File: config.mk
export PLATFORM = ihp-sg13g2
export DESIGN_NAME = if_id_queue_flat
export DESIGN_NICKNAME = d
export VERILOG_FILES = /design/src/rtl/if_id_queue_pkg.sv /design/src/rtl/if_id_queue_if.sv /design/src/rtl/if_id_storage.sv /design/src/rtl/if_id_queue.sv /design/src/flat_wrapper.sv
export SDC_FILE = /design/constraint.sdc
export NUM_CORES = 1
export LEC_CHECK = 0
export BUFFER_PORTS_ARGS = -buffer_cell sg13g2_buf_4
export CAP_MARGIN = 20
export CELL_PAD_IN_SITES_DETAIL_PLACEMENT = 1
export CELL_PAD_IN_SITES_GLOBAL_PLACEMENT = 2
export CORE_AREA = 18 18 139 142
export CTS_CLUSTER_SIZE = 4
export DETAILED_ROUTE_END_ITERATION = 6
export DIE_AREA = 0 0 157 160
export PLACE_DENSITY_LB_ADDON = 0.2
export SYNTH_ARGS = -nofsm -noshare
export SYNTH_HDL_FRONTEND = slang
export SYNTH_SLANG_ARGS = --single-unit
File: constraint.sdc
create_clock -name clk -period 2.6 [get_ports clk]
set_clock_uncertainty 0.15 [all_clocks]
set_input_delay 0.39 -clock clk [delete_from_list [all_inputs] [get_ports clk]]
set_output_delay 0.39 -clock clk [all_outputs]
set_load 0.01 [all_outputs]
File: src/rtl/if_id_queue_pkg.sv
// if_id_queue_pkg: shared widths, NOP encoding and count-width helper for the fetch/decode queue
package if_id_queue_pkg;
  localparam int INSTR_W = 16;
  localparam logic [INSTR_W-1:0] NOP_INSTR = 16'h0000;
  function automatic int cnt_w(input int depth);
    return $clog2(depth) + 1;
  endfunction
endpackage

File: src/rtl/if_id_queue_if.sv
// if_id_queue_if: fetch push side, decode pop side, flush and occupancy of the instruction queue
interface if_id_queue_if
  import if_id_queue_pkg::*;
#(
  parameter int DEPTH = 2,
  parameter int WIDTH = INSTR_W
);
  logic in_valid;
  logic in_ready;
  logic [WIDTH-1:0] in_instr;
  logic [WIDTH-1:0] in_pc;
  logic flush;
  logic out_valid;
  logic out_ready;
  logic [WIDTH-1:0] out_instr;
  logic [WIDTH-1:0] out_pc;
  logic [cnt_w(DEPTH)-1:0] count;
  modport master (
    output in_valid, in_instr, in_pc, flush, out_ready,
    input  in_ready, out_valid, out_instr, out_pc, count
  );
  modport slave (
    input  in_valid, in_instr, in_pc, flush, out_ready,
    output in_ready, out_valid, out_instr, out_pc, count
  );
endinterface

File: src/rtl/if_id_storage.sv
// if_id_storage: DEPTH-entry register array, synchronous write, asynchronous read
module if_id_storage #(
  parameter int DEPTH = 2,
  parameter int W = 32,
  parameter int AW = $clog2(DEPTH)
) (
  input  logic clk,
  input  logic we,
  input  logic [AW-1:0] waddr,
  input  logic [W-1:0] wdata,
  input  logic [AW-1:0] raddr,
  output logic [W-1:0] rdata
);
  logic [W-1:0] mem [DEPTH];
  // write the pushed entry; contents need no reset because count gates visibility
  always_ff @(posedge clk) begin
    if (we) mem[waddr] <= wdata;
  end
  assign rdata = mem[raddr];
endmodule

File: src/rtl/if_id_queue.sv
// if_id_queue: in-order instruction buffer between fetch and decode with redirect flush
module if_id_queue
  import if_id_queue_pkg::*;
#(
  parameter int DEPTH = 2,
  parameter int WIDTH = INSTR_W,
  parameter logic [WIDTH-1:0] NOP = NOP_INSTR
) (
  input logic clk,
  input logic rst,
  if_id_queue_if.slave q
);
  localparam int AW = $clog2(DEPTH);
  localparam int CW = cnt_w(DEPTH);
  logic [AW-1:0] wr_ptr_q, wr_ptr_d;
  logic [AW-1:0] rd_ptr_q, rd_ptr_d;
  logic [CW-1:0] count_q, count_d;
  logic push, pop;
  logic [2*WIDTH-1:0] rd_data;
  assign q.in_ready = count_q < CW'(DEPTH);
  assign q.out_valid = count_q != '0;
  assign q.count = count_q;
  assign push = q.in_valid & q.in_ready & ~q.flush;
  assign pop = q.out_valid & q.out_ready & ~q.flush;
  // flush returns to empty; otherwise pointers advance on their handshakes and wrap at DEPTH
  always_comb begin
    wr_ptr_d = q.flush ? '0 : wr_ptr_q + AW'(push);
    rd_ptr_d = q.flush ? '0 : rd_ptr_q + AW'(pop);
    count_d = q.flush ? '0 : count_q + CW'(push) - CW'(pop);
  end
  // reset drops every entry at once, independent of clk
  always_ff @(posedge clk or negedge rst) begin
    if (!rst) begin
      wr_ptr_q <= '0;
      rd_ptr_q <= '0;
      count_q <= '0;
    end else begin
      wr_ptr_q <= wr_ptr_d;
      rd_ptr_q <= rd_ptr_d;
      count_q <= count_d;
    end
  end
  if_id_storage #(.DEPTH(DEPTH), .W(2*WIDTH), .AW(AW)) u_storage (
    .clk(clk),
    .we(push),
    .waddr(wr_ptr_q),
    .wdata({q.in_instr, q.in_pc}),
    .raddr(rd_ptr_q),
    .rdata(rd_data)
  );
  assign q.out_instr = q.out_valid ? rd_data[2*WIDTH-1:WIDTH] : NOP;
  assign q.out_pc = q.out_valid ? rd_data[WIDTH-1:0] : '0;
endmodule

File: src/flat_wrapper.sv
// flat-port wrapper written by rule: the top's interface ports become plain ports
module if_id_queue_flat import if_id_queue_pkg::*;
#(
  parameter int DEPTH = 2,
  parameter int WIDTH = INSTR_W,
  parameter logic [WIDTH-1:0] NOP = NOP_INSTR
)
  (clk, rst, q_in_valid, q_in_instr, q_in_pc, q_flush, q_out_ready, q_in_ready, q_out_valid, q_out_instr, q_out_pc, q_count);
  if_id_queue_if #(.DEPTH(DEPTH), .WIDTH(WIDTH)) q_i ();
  input logic clk;
  input logic rst;
  input wire logic [$bits(q_i.in_valid)-1:0] q_in_valid;
  input wire logic [$bits(q_i.in_instr)-1:0] q_in_instr;
  input wire logic [$bits(q_i.in_pc)-1:0] q_in_pc;
  input wire logic [$bits(q_i.flush)-1:0] q_flush;
  input wire logic [$bits(q_i.out_ready)-1:0] q_out_ready;
  output wire logic [$bits(q_i.in_ready)-1:0] q_in_ready;
  output wire logic [$bits(q_i.out_valid)-1:0] q_out_valid;
  output wire logic [$bits(q_i.out_instr)-1:0] q_out_instr;
  output wire logic [$bits(q_i.out_pc)-1:0] q_out_pc;
  output wire logic [$bits(q_i.count)-1:0] q_count;
  assign q_i.in_valid = q_in_valid;
  assign q_i.in_instr = q_in_instr;
  assign q_i.in_pc = q_in_pc;
  assign q_i.flush = q_flush;
  assign q_i.out_ready = q_out_ready;
  assign q_in_ready = q_i.in_ready;
  assign q_out_valid = q_i.out_valid;
  assign q_out_instr = q_i.out_instr;
  assign q_out_pc = q_i.out_pc;
  assign q_count = q_i.count;
  if_id_queue #(.DEPTH(DEPTH), .WIDTH(WIDTH), .NOP(NOP)) u_core (.clk(clk), .rst(rst), .q(q_i));
endmodule
# ---- After elaboration in Yosys (flattened, before gate mapping)
# Memory sizes are Yosys's and may differ from the RTL's.
# Index checks and enable logic that the tools add are counted.
# Widths: inputs -> output; s select.
dict set report totals {
  ff_bits 4
  ramBits 64
  output_inout_bits 36
  word_cells 22
  mem_count 1
}
dict set report op_classes {
  n_addsub 4
  magnitude_cmp 1
  n_mux 7
  bitwise 5
  n_reduce_logical 1
}
# name depth word_bits rd rd_clocked_by_memory_dff write_ports line
set memory_table {}
lappend memory_table {u_core.u_storage.mem 2 32 1 0 1 if_id_storage.sv:14} ;# logic [W-1:0] mem [DEPTH];
# op n
set op_table {}
lappend op_table {{$mux 16} 2}
lappend op_table {{$and 1x1->1} 4}
lappend op_table {{$mux 1} 4}
lappend op_table {{$add 1x1->1} 2}
lappend op_table {{$add 2x1->2} 1}
lappend op_table {{$lt 2x2->1 const B} 1}
lappend op_table {{$mux 2} 1}
lappend op_table {{$reduce_bool 2->1} 1}
lappend op_table {{$sub 2x1->2} 1}
lappend op_table {{$not 1->1} 1}

# ---- Longest topological paths before layout
# Gate-level depths: netlist of the first run.
dict set report logic_depth {
  word_depth 6
  depth_mapped 4
  mapped_depth_nobuf 3
}

# ---- Modules after synthesis
# Synthesis of the first run repeated with hierarchy kept, for this count alone.
dict set report unflattened {
  hier_cells 231
  area_unflattened_um2 5960.3
}
# module n_inst cells_per_inst area_each_um2 seq_area_each_um2
set modules_own_cells {}
lappend modules_own_cells {if_id_storage 1 174 5221.8 3135.3}
lappend modules_own_cells {if_id_queue 1 57 738.4 196.0}

# ---- Worst setup path before layout of the first run
# No wires, ideal clock.
dict set report synth_path {
  path_type {input port to flip-flop}
  start {input q_in_valid}
  end {memory u_core.u_storage.mem[0][0]}
  arrival_time_ns 0.986
  required_ns 2.328
  path_slack_ns 1.343
  path_stages 4
  n_path_buf 1
  cell_sequence {nand2b_2 > nor3_2 > buf_8 > mux2_1}
}
dict set report synth_between {
  elab_chain_len 4
}
# item line
set synth_lines {}
lappend synth_lines {{start, declared} flat_wrapper.sv:12} ;# input wire logic [$bits(q_i.in_valid)-1:0] q_in_valid;
lappend synth_lines {{$and 1x1->1 (2 in a row)} if_id_queue.sv:23} ;# assign push = q.in_valid & q.in_ready & ~q.flush;
lappend synth_lines {{$mux 1} if_id_storage.sv:17} ;# if (we) mem[waddr] <= wdata;
lappend synth_lines {{$mux 1 (implied by the code)} if_id_storage.sv:17}
lappend synth_lines {{end, declared} if_id_storage.sv:14}
# No other way between the ends.

# ---- Worst setup path in the final report of the first run
dict set report layout_path {
  start {register u_core.count_q[1], in the netlist u_core.q.count[1]}
  end {output q_out_instr[13]}
}
dict set report layout_between {
  elab_chain_len 2
}
# item line
set layout_lines {}
lappend layout_lines {{start, declared} if_id_queue.sv:17} ;# logic [CW-1:0] count_q, count_d;
lappend layout_lines {{start signal, assigned} if_id_queue.sv:40} ;# count_q <= count_d;
lappend layout_lines {{$reduce_bool 2->1} if_id_queue.sv:21} ;# assign q.out_valid = count_q != '0;
lappend layout_lines {{$mux 16} if_id_queue.sv:51} ;# assign q.out_instr = q.out_valid ? rd_data[2*WIDTH-1:WIDTH] : NOP;
lappend layout_lines {{end, declared} flat_wrapper.sv:19} ;# output wire logic [$bits(q_i.out_instr)-1:0] q_out_instr;
# No other way between the ends.

==> results of run 1 <==
placed cells by master, fill, tap and decap left out, drive strengths merged:
cell type,n
buf,114
nor2,4
nor2b,2
xor2,1
o21ai,2
mux2,65
a21oi,33
nand2b,34
a22oi,1
dfrbpq,68
xnor2,1
nor3,2
inv,15
nand2,32
tiehi,64
worst max path at each step:
stage	to	cells past startpoint	start	slack [ns]
detailed placement	u_core.u_storage.mem[0][24]	6	q_in_valid	0.85
global placement	u_core.u_storage.mem[0][28]	6	q_in_valid	0.93
global route	q_out_pc[1]	5	u_core.q.count[1]	0.46
CTS	q_out_instr[13]	5	u_core.q.count[1]	0.59
floorplan	u_core.u_storage.mem[0][0]	4	q_in_valid	1.34
finish	q_out_instr[13]	5	u_core.q.count[1]	0.66
metal layers:
metal | global-route usage [%] | vias to the layer above | share of wire, %
Metal1 | - | 1228 | -
Metal2 | 14.8 | 958 | 54
Metal3 | 9.90 | 13 | 45
Metal4 | 0 | 2 | 0.81
Metal5 | 0 | - | 0.065
per-stage QoR:
| step | hold WS (ns) | total power, W | setup WS, ns | instances |
|---|---|---|---|---|
| 4_1_cts | 0.0499 | 0.00309 | 0.595 | 438 |
| 2_1_floorplan | 0.149 | 0.00212 | 1.34 | 328 |
| 3_5_place_dp | 0.161 | 0.00231 | 0.850 | 409 |
| 5_1_grt | 0.0442 | 0.00320 | 0.461 | 438 |
| 6_report | 0.0648 | 0.00306 | 0.660 | 438 |
| 3_3_place_gp | 0.159 | 0.00229 | 0.930 | 409 |
report_power, final:
part,switching (W),internal (W),total (W)
sequential,0.0000994,0.00177,0.00187
clock,0.000297,0.000476,0.000774
combinational,0.000156,0.000267,0.000423
total,0.000553,0.00251,0.00306
cells by family after synthesis:
group           count (synthesis)  synth area share, %
compound gates                 36                 5.73
xor+xnor                        2                0.506
buf+inv                        19                 4.02
flops                          68                 58.1
mux                            65                 20.6
other cells                     1                0.127
simple gates                   74                 10.9
state kept, by name (all words and copies together) (netlist names):
signal	flops
u_core.u_storage.mem	64
u_core.rd_ptr_q	1
u_core.q.count	2
u_core.wr_ptr_q	1
cell type report:
class	count	area, µm²
Multi-Input combinational cell	177	2160
Timing Repair Buffer	97	1240
Clock buffer	17	392
Inverter	3	16.3
Tie cell	64	464
Sequential cell	68	3330
Fill cell	940	6910
Clock inverter	12	65.3
critical path: cells and delay by family, from the launching register on:
family	cells	cell delay [ns]
AOI/OAI and AO/OA	1	0.08
buffers and inverters	3	0.48
DFF	1	0.23
and+or+nand+nor	1	0.28
==> flow_summary.ini, run 1 <==
[outcome]
outcome = complete, but fails checks
failed_checks = fanout limit

[drt]
wire_per_inst_um = 24.6
ant_nets = 0
via_per_inst = 5.03
wl_metal3_um = 4840
num_vias = 2201
drt_pass1_iterations = 6
wl_um = 10800
wl_metal2_um = 5860
drc = 0
metal4_length_um = 87
drt_iter0_drc = 65

[synth]
synth_area_um2 = 5730
yosysWarnings = 1
synthDistinctLibCells = 17
avgSynthCellArea_um2 = 21.6
synth_common_cells = 68 x dfrbpq_1, 65 x mux2_1, 33 x a21oi_1, 33 x nand2b_1, 32 x nand2_1
synth.largest_area_cell = dfrbpq_1
synth_top_area_share_pct = 58.1
ys_seq_area_share_pct = 58.1
synth_flop_cell = dfrbpq_1
ys_top_cells_by_area = dfrbpq_1 58%, mux2_1 21%, a21oi_1 5.2%
syn-instance-count = 265
synth_seq_cells = 68
synth_most_common_cell = dfrbpq_1

[cts]
cts_setup_buffers = 0
cts.path.max_buffers = 2
hold_buffers = 0
clkTransAtPathRegs_ns = 0.03
ctsResizeCount = 0
cts_root_buf = buf_4
cts_sinks = 68
cts_buffers = 17
insertion_delay_ns = 0.33
cts_tree = done
h-tree-depth = 4

[sta]
timing.fmax_mhz = 515
maxSlewViolCount = 0
setup_tns_ns = 0
period_share_pct = 74.6
drv_fanout = 1
worst_slew_pin_slew_ns = 0.323
period_minus_slack_ns = 1.94
rsz0062_at_grt = no
relSlewSlack_pct = 87.1
hold_violations = 0
setup_violations = 0

[hold_path]
holdPathStages = 2
holdPathEnd = u_core.q.count[0]
hp-start = q_flush
hp-class = in2reg

[placement]
place_hpwl_um = 8590
io_buffer_count = 72
placed_area_um2 = 7210
gp_congestion = 0.499

[critical_path]
critPathMaxFanout = 8
cp.arrival_ns = 1.40
cpPeakStageDelay_ns = 0.28
end_kind = output port
crit_path_top_delay_cell = nor2_1
critical_path_class = reg2out
timing.rr.start = u_core.q.count[1]
reg2reg_slack_ns = 1.02
cp.required_ns = 2.06
ff2ff_path_depth = 5
worst_r2r_endpoint = u_core.u_storage.mem[0][24]
path_cells = nor2_1 -> buf_2 -> buf_1 -> a21oi_1 -> buf_4
cp-start-kind = flip-flop

[grt]
grt_overflow = 0
grt_max_degree = 17
grt_pass1_wl_um = 16800
grt_use_total_pct = 6.07
antenna_found_initial = 0
grt_pass1_vias = 2500

[floorplan]
start_util_pct = 39.3
n_tap_cell = 0
dieArea_um2 = 25100
coreArea_um2 = 14600
pin_count = 73
die_h_um = 160
die-width_um = 157
fp-row-count = 32

[job]
cap_violations = 0

[finish]
area_delta_synth_final_pct = 33.8
drive_gt1_share_pct = 22.1
postLayoutCellArea_um2 = 7670
n_antenna_cell = 0
final_util_pct = 52.6
nets = 465

[power_and_ir_drop]
ir_worst_vdd_mv = 6.13
powerDensity_nw_per_um2 = 400
power_leakage_nw = 447
Power figures use the tool's default switching activity.
==> run 2: changes to the inputs <==
--- a/config.mk
+++ b/config.mk
@@ -5,14 +5,15 @@
 export SDC_FILE = /design/constraint.sdc
 export NUM_CORES = 1
 export LEC_CHECK = 0
+export ABC_AREA = 1
 export BUFFER_PORTS_ARGS = -buffer_cell sg13g2_buf_4
 export CAP_MARGIN = 20
 export CELL_PAD_IN_SITES_DETAIL_PLACEMENT = 1
 export CELL_PAD_IN_SITES_GLOBAL_PLACEMENT = 2
-export CORE_AREA = 18 18 139 142
+export CORE_AREA = 18 18 157 160
 export CTS_CLUSTER_SIZE = 4
 export DETAILED_ROUTE_END_ITERATION = 6
-export DIE_AREA = 0 0 157 160
+export DIE_AREA = 0 0 175 178
 export PLACE_DENSITY_LB_ADDON = 0.2
 export SYNTH_ARGS = -nofsm -noshare
 export SYNTH_HDL_FRONTEND = slang
==> constraint.sdc (replaced) <==
create_clock -name clk -period 1.7 [get_ports clk]
set_clock_uncertainty 0.15 [all_clocks]
set_input_delay 0.255 -clock clk [delete_from_list [all_inputs] [get_ports clk]]
set_output_delay 0.255 -clock clk [all_outputs]
set_load 0.01 [all_outputs]
==> run 2 against run 1 <==
  * The flow still finishes with violations (fanout limit)
  * First-iteration DRC count up 63%
  * Largest power group unchanged
  * Cell count up 31%
  * Cell area up 11%
  * Sequential share of layout area down 4.2 points
  * Count of clock-buffer cells in the layout unchanged
  * Highest routed layer is now Metal4
  * Non-clock buffer count up 31
  * Sequential power up 50%
  * Core utilization down 8.9 points
  * Area after synthesis up 5.2%
==> flow_summary.ini, run 2 <==
[cts]
cts_tree = done
clkTransAtPathRegs_ns = 0.03
cts.path.max_buffers = 2
cts_sinks = 68
cts_setup_buffers = 0
cts_root_buf = buf_8
cts_buffers = 17
h-tree-depth = 4
insertion_delay_ns = 0.29

[sta]
period_minus_slack_ns = 1.56
period_share_pct = 91.7
relSlewSlack_pct = 92.7
timing.fmax_mhz = 641
drv_fanout = 1
holdWs_ns = 0.00802
worst_slew_pin_slew_ns = 0.182
rsz0062_at_grt = no
setup_violations = 0
hold_violations = 0
setup_tns_ns = 0
maxSlewViolCount = 0

[critical_path]
ff2ff_path_depth = 7
reg2reg_slack_ns = 0.39
end_kind = output port
crit_end = q_out_pc[9]
cp.arrival_ns = 1.15
critPathMaxFanout = 7
cp.required_ns = 1.29
timing.rr.start = u_core.q.count[1]
critical_path_class = reg2out
worstSetupStartpoint = u_core.q.count[1]
cp-start-kind = flip-flop
worst_r2r_endpoint = u_core.u_storage.mem[1][29]

[drt]
num_vias = 2728
drt_pass1_iterations = 4
ant_nets = 0
wire_per_inst_um = 21.0
drt_iter0_drc = 106
via_per_inst = 4.77
drc = 0
wl_um = 12000

[grt]
grt_use_total_pct = 5.57
grt_overflow = 0
grt_pass1_vias = 3112
antenna_found_initial = 0
grt_max_degree = 17
grt_pass1_wl_um = 19400

[floorplan]
coreArea_um2 = 19400
die-width_um = 175
die_h_um = 178
n_tap_cell = 0
dieArea_um2 = 31200
start_util_pct = 31.1
fp-row-count = 37
pin_count = 73

[synth]
synth_top_area_share_pct = 55.2
synth.largest_area_cell = dfrbpq_1
avgSynthCellArea_um2 = 16.0
synth_area_um2 = 6030
yosysWarnings = 1
synth_flop_cell = dfrbpq_1
syn-instance-count = 376
synthDistinctLibCells = 20
ys_seq_area_share_pct = 55.2
synth_seq_cells = 68
ys_top_cells_by_area = dfrbpq_1 55%, o21ai_1 15%, nand2_1 8.4%
synth_most_common_cell = o21ai_1
synth_common_cells = 97 x o21ai_1, 70 x nand2_1, 68 x dfrbpq_1, 68 x inv_1, 33 x a21oi_1

[placement]
gp_congestion = 0.478
placed_area_um2 = 7360
dp.cells = 527
place_hpwl_um = 9440
io_buffer_count = 72

[outcome]
failed_checks = fanout limit
outcome = complete, but fails checks

[finish]
final_cell_mix = 97 x o21ai_1, 80 x inv_1, 77 x buf_4
n_antenna_cell = 0
area_delta_synth_final_pct = 40.7
largest_reg_flops = 64
postLayoutCellArea_um2 = 8480
top_register = u_core.u_storage.mem
final_common_cell = o21ai_1
fin_cells = 572
nets = 599
drive_gt1_share_pct = 19.2

[power_and_ir_drop]
power_w = 0.00560
power_leakage_nw = 694
powerDensity_nw_per_um2 = 660
ir_worst_vdd_mv = 9.13

[job]
cap_violations = 0

[hold_path]
hp-class = in2reg
-- run 2: logic make-up after synthesis --
kind of cell / share of synthesized area (%)
AOI/OAI and AO/OA: 19.6
buffers and inverters: 14.5
and+or+nand+nor: 10.6
DFF: 55.2
other: 0.120
-- run 2: worst min-delay path by stage --
stage | start | slack, ns | cells past startpoint | to
2_1_floorplan | u_core.u_storage.mem[1][10] | 0.12 | 2 | u_core.u_storage.mem[1][10]
3_3_place_gp | u_core.u_storage.mem[1][14] | 0.13 | 2 | u_core.u_storage.mem[1][14]
3_5_place_dp | u_core.u_storage.mem[1][25] | 0.13 | 2 | u_core.u_storage.mem[1][25]
4_1_cts | q_in_instr[0] | 0.0002 | 3 | u_core.u_storage.mem[0][16]
5_1_grt | q_in_instr[1] | 0.0001 | 3 | u_core.u_storage.mem[1][17]
6_report | q_in_instr[0] | 0.008 | 3 | u_core.u_storage.mem[0][16]
-- run 2: routing by layer --
layer   GRT usage, %  wire, µm
Metal2          13.5      6540
Metal3          9.29      5430
Metal4             0        11
Metal5             0         0
-- run 2: critical path: stages (launching register included) --
cell and delay [ns]:
dfrbpq_2 0.21, nor2_1 0.06, inv_1 0.05, buf_2 0.12, buf_4 0.14, o21ai_1 0.05, a21oi_1 0.10, buf_4 0.12
-- run 2: timing repair --
action | in CTS | in global routing
resized for setup | 4 | 7
endpoints found under the hold margin | 19 | 3
setup endpoints to repair | 16 | 24
pin swaps | 0 | 0
hold buffers | 13 | 3
-- run 2: power by group --
group	switching [W]	internal, W
clock	0.000590	0.00143
sequential	0.000129	0.00268
combinational	0.000397	0.000375
total	0.00112	0.00448
-- run 2: per-stage QoR --
stage          utilization (%)  worst slack [ns]
3_3_place_gp              37.9             0.242
5_1_grt                   43.7           0.00233
3_5_place_dp              37.9             0.243
6_report                  43.7             0.141
2_1_floorplan                -             0.546
4_1_cts                   43.3           0.00511
-- run 2: area by class of cell --
class / instances / area (µm²)
inverters: 70 / 385
clock buffers: 17 / 749
tie cells: 64 / 464
multi-input cells: 213 / 1830
clock inverters: 12 / 65.3
flip-flops and latches: 68 / 3330
repair buffers: 128 / 1660
fillers: 1376 / 10900
==> run 3: changes to the inputs <==
==> constraint.sdc (replaced) <==
create_clock -name clk -period 1.4 [get_ports clk]
set_clock_uncertainty 0.15 [all_clocks]
set_input_delay 0.21 -clock clk [delete_from_list [all_inputs] [get_ports clk]]
set_output_delay 0.21 -clock clk [all_outputs]
set_load 0.01 [all_outputs]
==> run 3 against run 2 <==
  * The flow still finishes with violations (fanout limit)
  * Highest routed layer unchanged
  * Via count is 5.4% higher
  * Hold slack improved by 0.012 ns
  * Cell count rose by 6.1%
  * Critical endpoint is now q_out_instr[1]
  * Critical path type unchanged
==> flow_summary.ini, run 3 (synthesized netlist as in run 2, its figures left out) <==
[placement]
gp_congestion = 0.484
io_buffer_count = 72
place_hpwl_um = 9700
pre_cts_ws_ns = 0.103

[drt]
drt_iter0_drc = 71
wl_um = 12700
via_per_inst = 4.74
wire_per_inst_um = 20.9
drc = 0
num_vias = 2875
drt_pass1_iterations = 4
ant_nets = 0

[hold_path]
holdPathStages = 5
holdPathEnd = u_core.q.count[0]
hp-start = q_in_valid
hp-class = in2reg

[finish]
final_cell_mix = 97 x o21ai_1, 79 x inv_1, 70 x nand2_1
n_antenna_cell = 0
nets = 634
largest_reg_flops = 64
drive_gt1_share_pct = 21.9
regArea_um2 = 3340
final_common_cell = o21ai_1
area_delta_synth_final_pct = 52.5
multi_input_area_um2 = 1880
top_register = u_core.u_storage.mem
fillers = 1336

[critical_path]
cpPeakStageDelay_ns = 0.19
end_kind = output port
cp.required_ns = 1.04
critical_path_class = reg2out
crit_buf_inv = 4
path_cells = nor2_2 -> inv_2 -> buf_8 -> buf_2 -> o21ai_1 -> a21oi_1 -> buf_4
ff2ff_path_depth = 8
reg2reg_slack_ns = 0.11
worst_r2r_endpoint = u_core.u_storage.mem[0][19]
cp.arrival_ns = 1.01
cp-start-kind = flip-flop
crit_path_top_delay_cell = dfrbpq_2
critPathMaxFanout = 8
timing.rr.start = u_core.q.count[1]
crit_family = buffers and inverters

[floorplan]
pin_count = 73
start_util_pct = 31.1
die_h_um = 178
n_tap_cell = 0
dieArea_um2 = 31200
coreArea_um2 = 19400
die-width_um = 175
fp-row-count = 37

[sta]
relSlewSlack_pct = 93.2
timing.fmax_mhz = 732
period_minus_slack_ns = 1.37
setup_tns_ns = 0
setup_violations = 0
period_share_pct = 97.6
rsz0062_at_grt = yes
drv_fanout = 1
worst_slew_pin_slew_ns = 0.172
maxSlewViolCount = 0
setup_ws_ns = 0.0339
hold_violations = 0
holdWs_ns = 0.0201

[grt]
grt_pass1_wl_um = 20000
grt_pass1_vias = 3147
antenna_found_initial = 0
grt_max_degree = 17
grt_overflow = 0
grt_use_total_pct = 5.77

[outcome]
outcome = complete, but fails checks
failed_checks = fanout limit

[job]
cap_violations = 0

[power_and_ir_drop]
powerDensity_nw_per_um2 = 761
ir_worst_vdd_mv = 11.9
power_leakage_nw = 662

[cts]
cts.path.max_buffers = 2
cts_sinks = 68
cts_buffers = 17
cts_tree = done
cts_root_buf = buf_8
insertion_delay_ns = 0.29
clkTransAtPathRegs_ns = 0.03
h-tree-depth = 4
[run 3: cell types whose count changed in the layout (fill, tap and decap cells not counted), sizes merged]
cell,before,now
buf,129,146
dlygate4sd3,16,34
[run 3: final cells by class]
cell class              count  share of cell area (%)
inverters                  70                    4.20
flip-flops and latches     68                    36.3
repair buffers            163                    25.2
multi-input cells         213                    20.4
clock inverters            12                   0.710
clock buffers              17                    8.15
tie cells                  64                    5.05
[run 3: metal layers]
metal	GRT usage (%)	vias up	wire, µm
Metal1	-	1643	-
Metal3	8.54	16	5200
Metal5	0	-	0
Metal4	0	0	112
Metal2	15.4	1216	7350
[run 3: what timing repair did]
item                                    CTS  global route
setup buffers                             4             6
pin swaps                                 0             1
gates cloned                              0             0
endpoints found under the setup margin   33            29
hold buffers                             34             0
hold endpoints to repair                 69             0
gates resized for setup                  16            21
[run 3: power by group]
| part | internal, W | switching (W) |
|---|---|---|
| Combinational | 0.000597 | 0.000532 |
| Sequential | 0.00326 | 0.000159 |
| Clock | 0.00173 | 0.000717 |
[run 3: worst max path at each step]
stage | from | endpoint | slack, ns | cells past startpoint
after floorplan | u_core.q.count[1] | q_out_pc[10] | 0.29 | 5
after global placement | u_core.q.count[1] | q_out_pc[8] | 0.15 | 7
after detailed placement | u_core.q.count[1] | q_out_pc[10] | 0.10 | 7
after CTS | u_core.q.count[0] | q_out_pc[10] | 0.002 | 7
after global routing | u_core.q.count[0] | q_out_pc[10] | -0.05 | 7
final | u_core.q.count[0] | q_out_instr[1] | 0.03 | 7
[run 3: per-stage QoR]
stage / total power (W) / std cells / util, % / cell area [µm²]
after floorplan: 0.00394 / 439 / - / 6490
after global placement: 0.00435 / 534 / 38.8 / 7530
after detailed placement: 0.00439 / 534 / 38.8 / 7530
after CTS: 0.00698 / 601 / 46.4 / 9000
after global routing: 0.00732 / 607 / 47.4 / 9200
final: 0.00700 / 607 / 47.4 / 9200
[run 3: worst reg2reg max path: cells and delay by family (launching register included)]
kind | cells | stage delay, ns
AO/OA/AOI/OAI | 1 | 0.12
buffers and inverters | 4 | 0.41
flip-flops | 1 | 0.18
AND/OR/NAND/NOR | 3 | 0.28
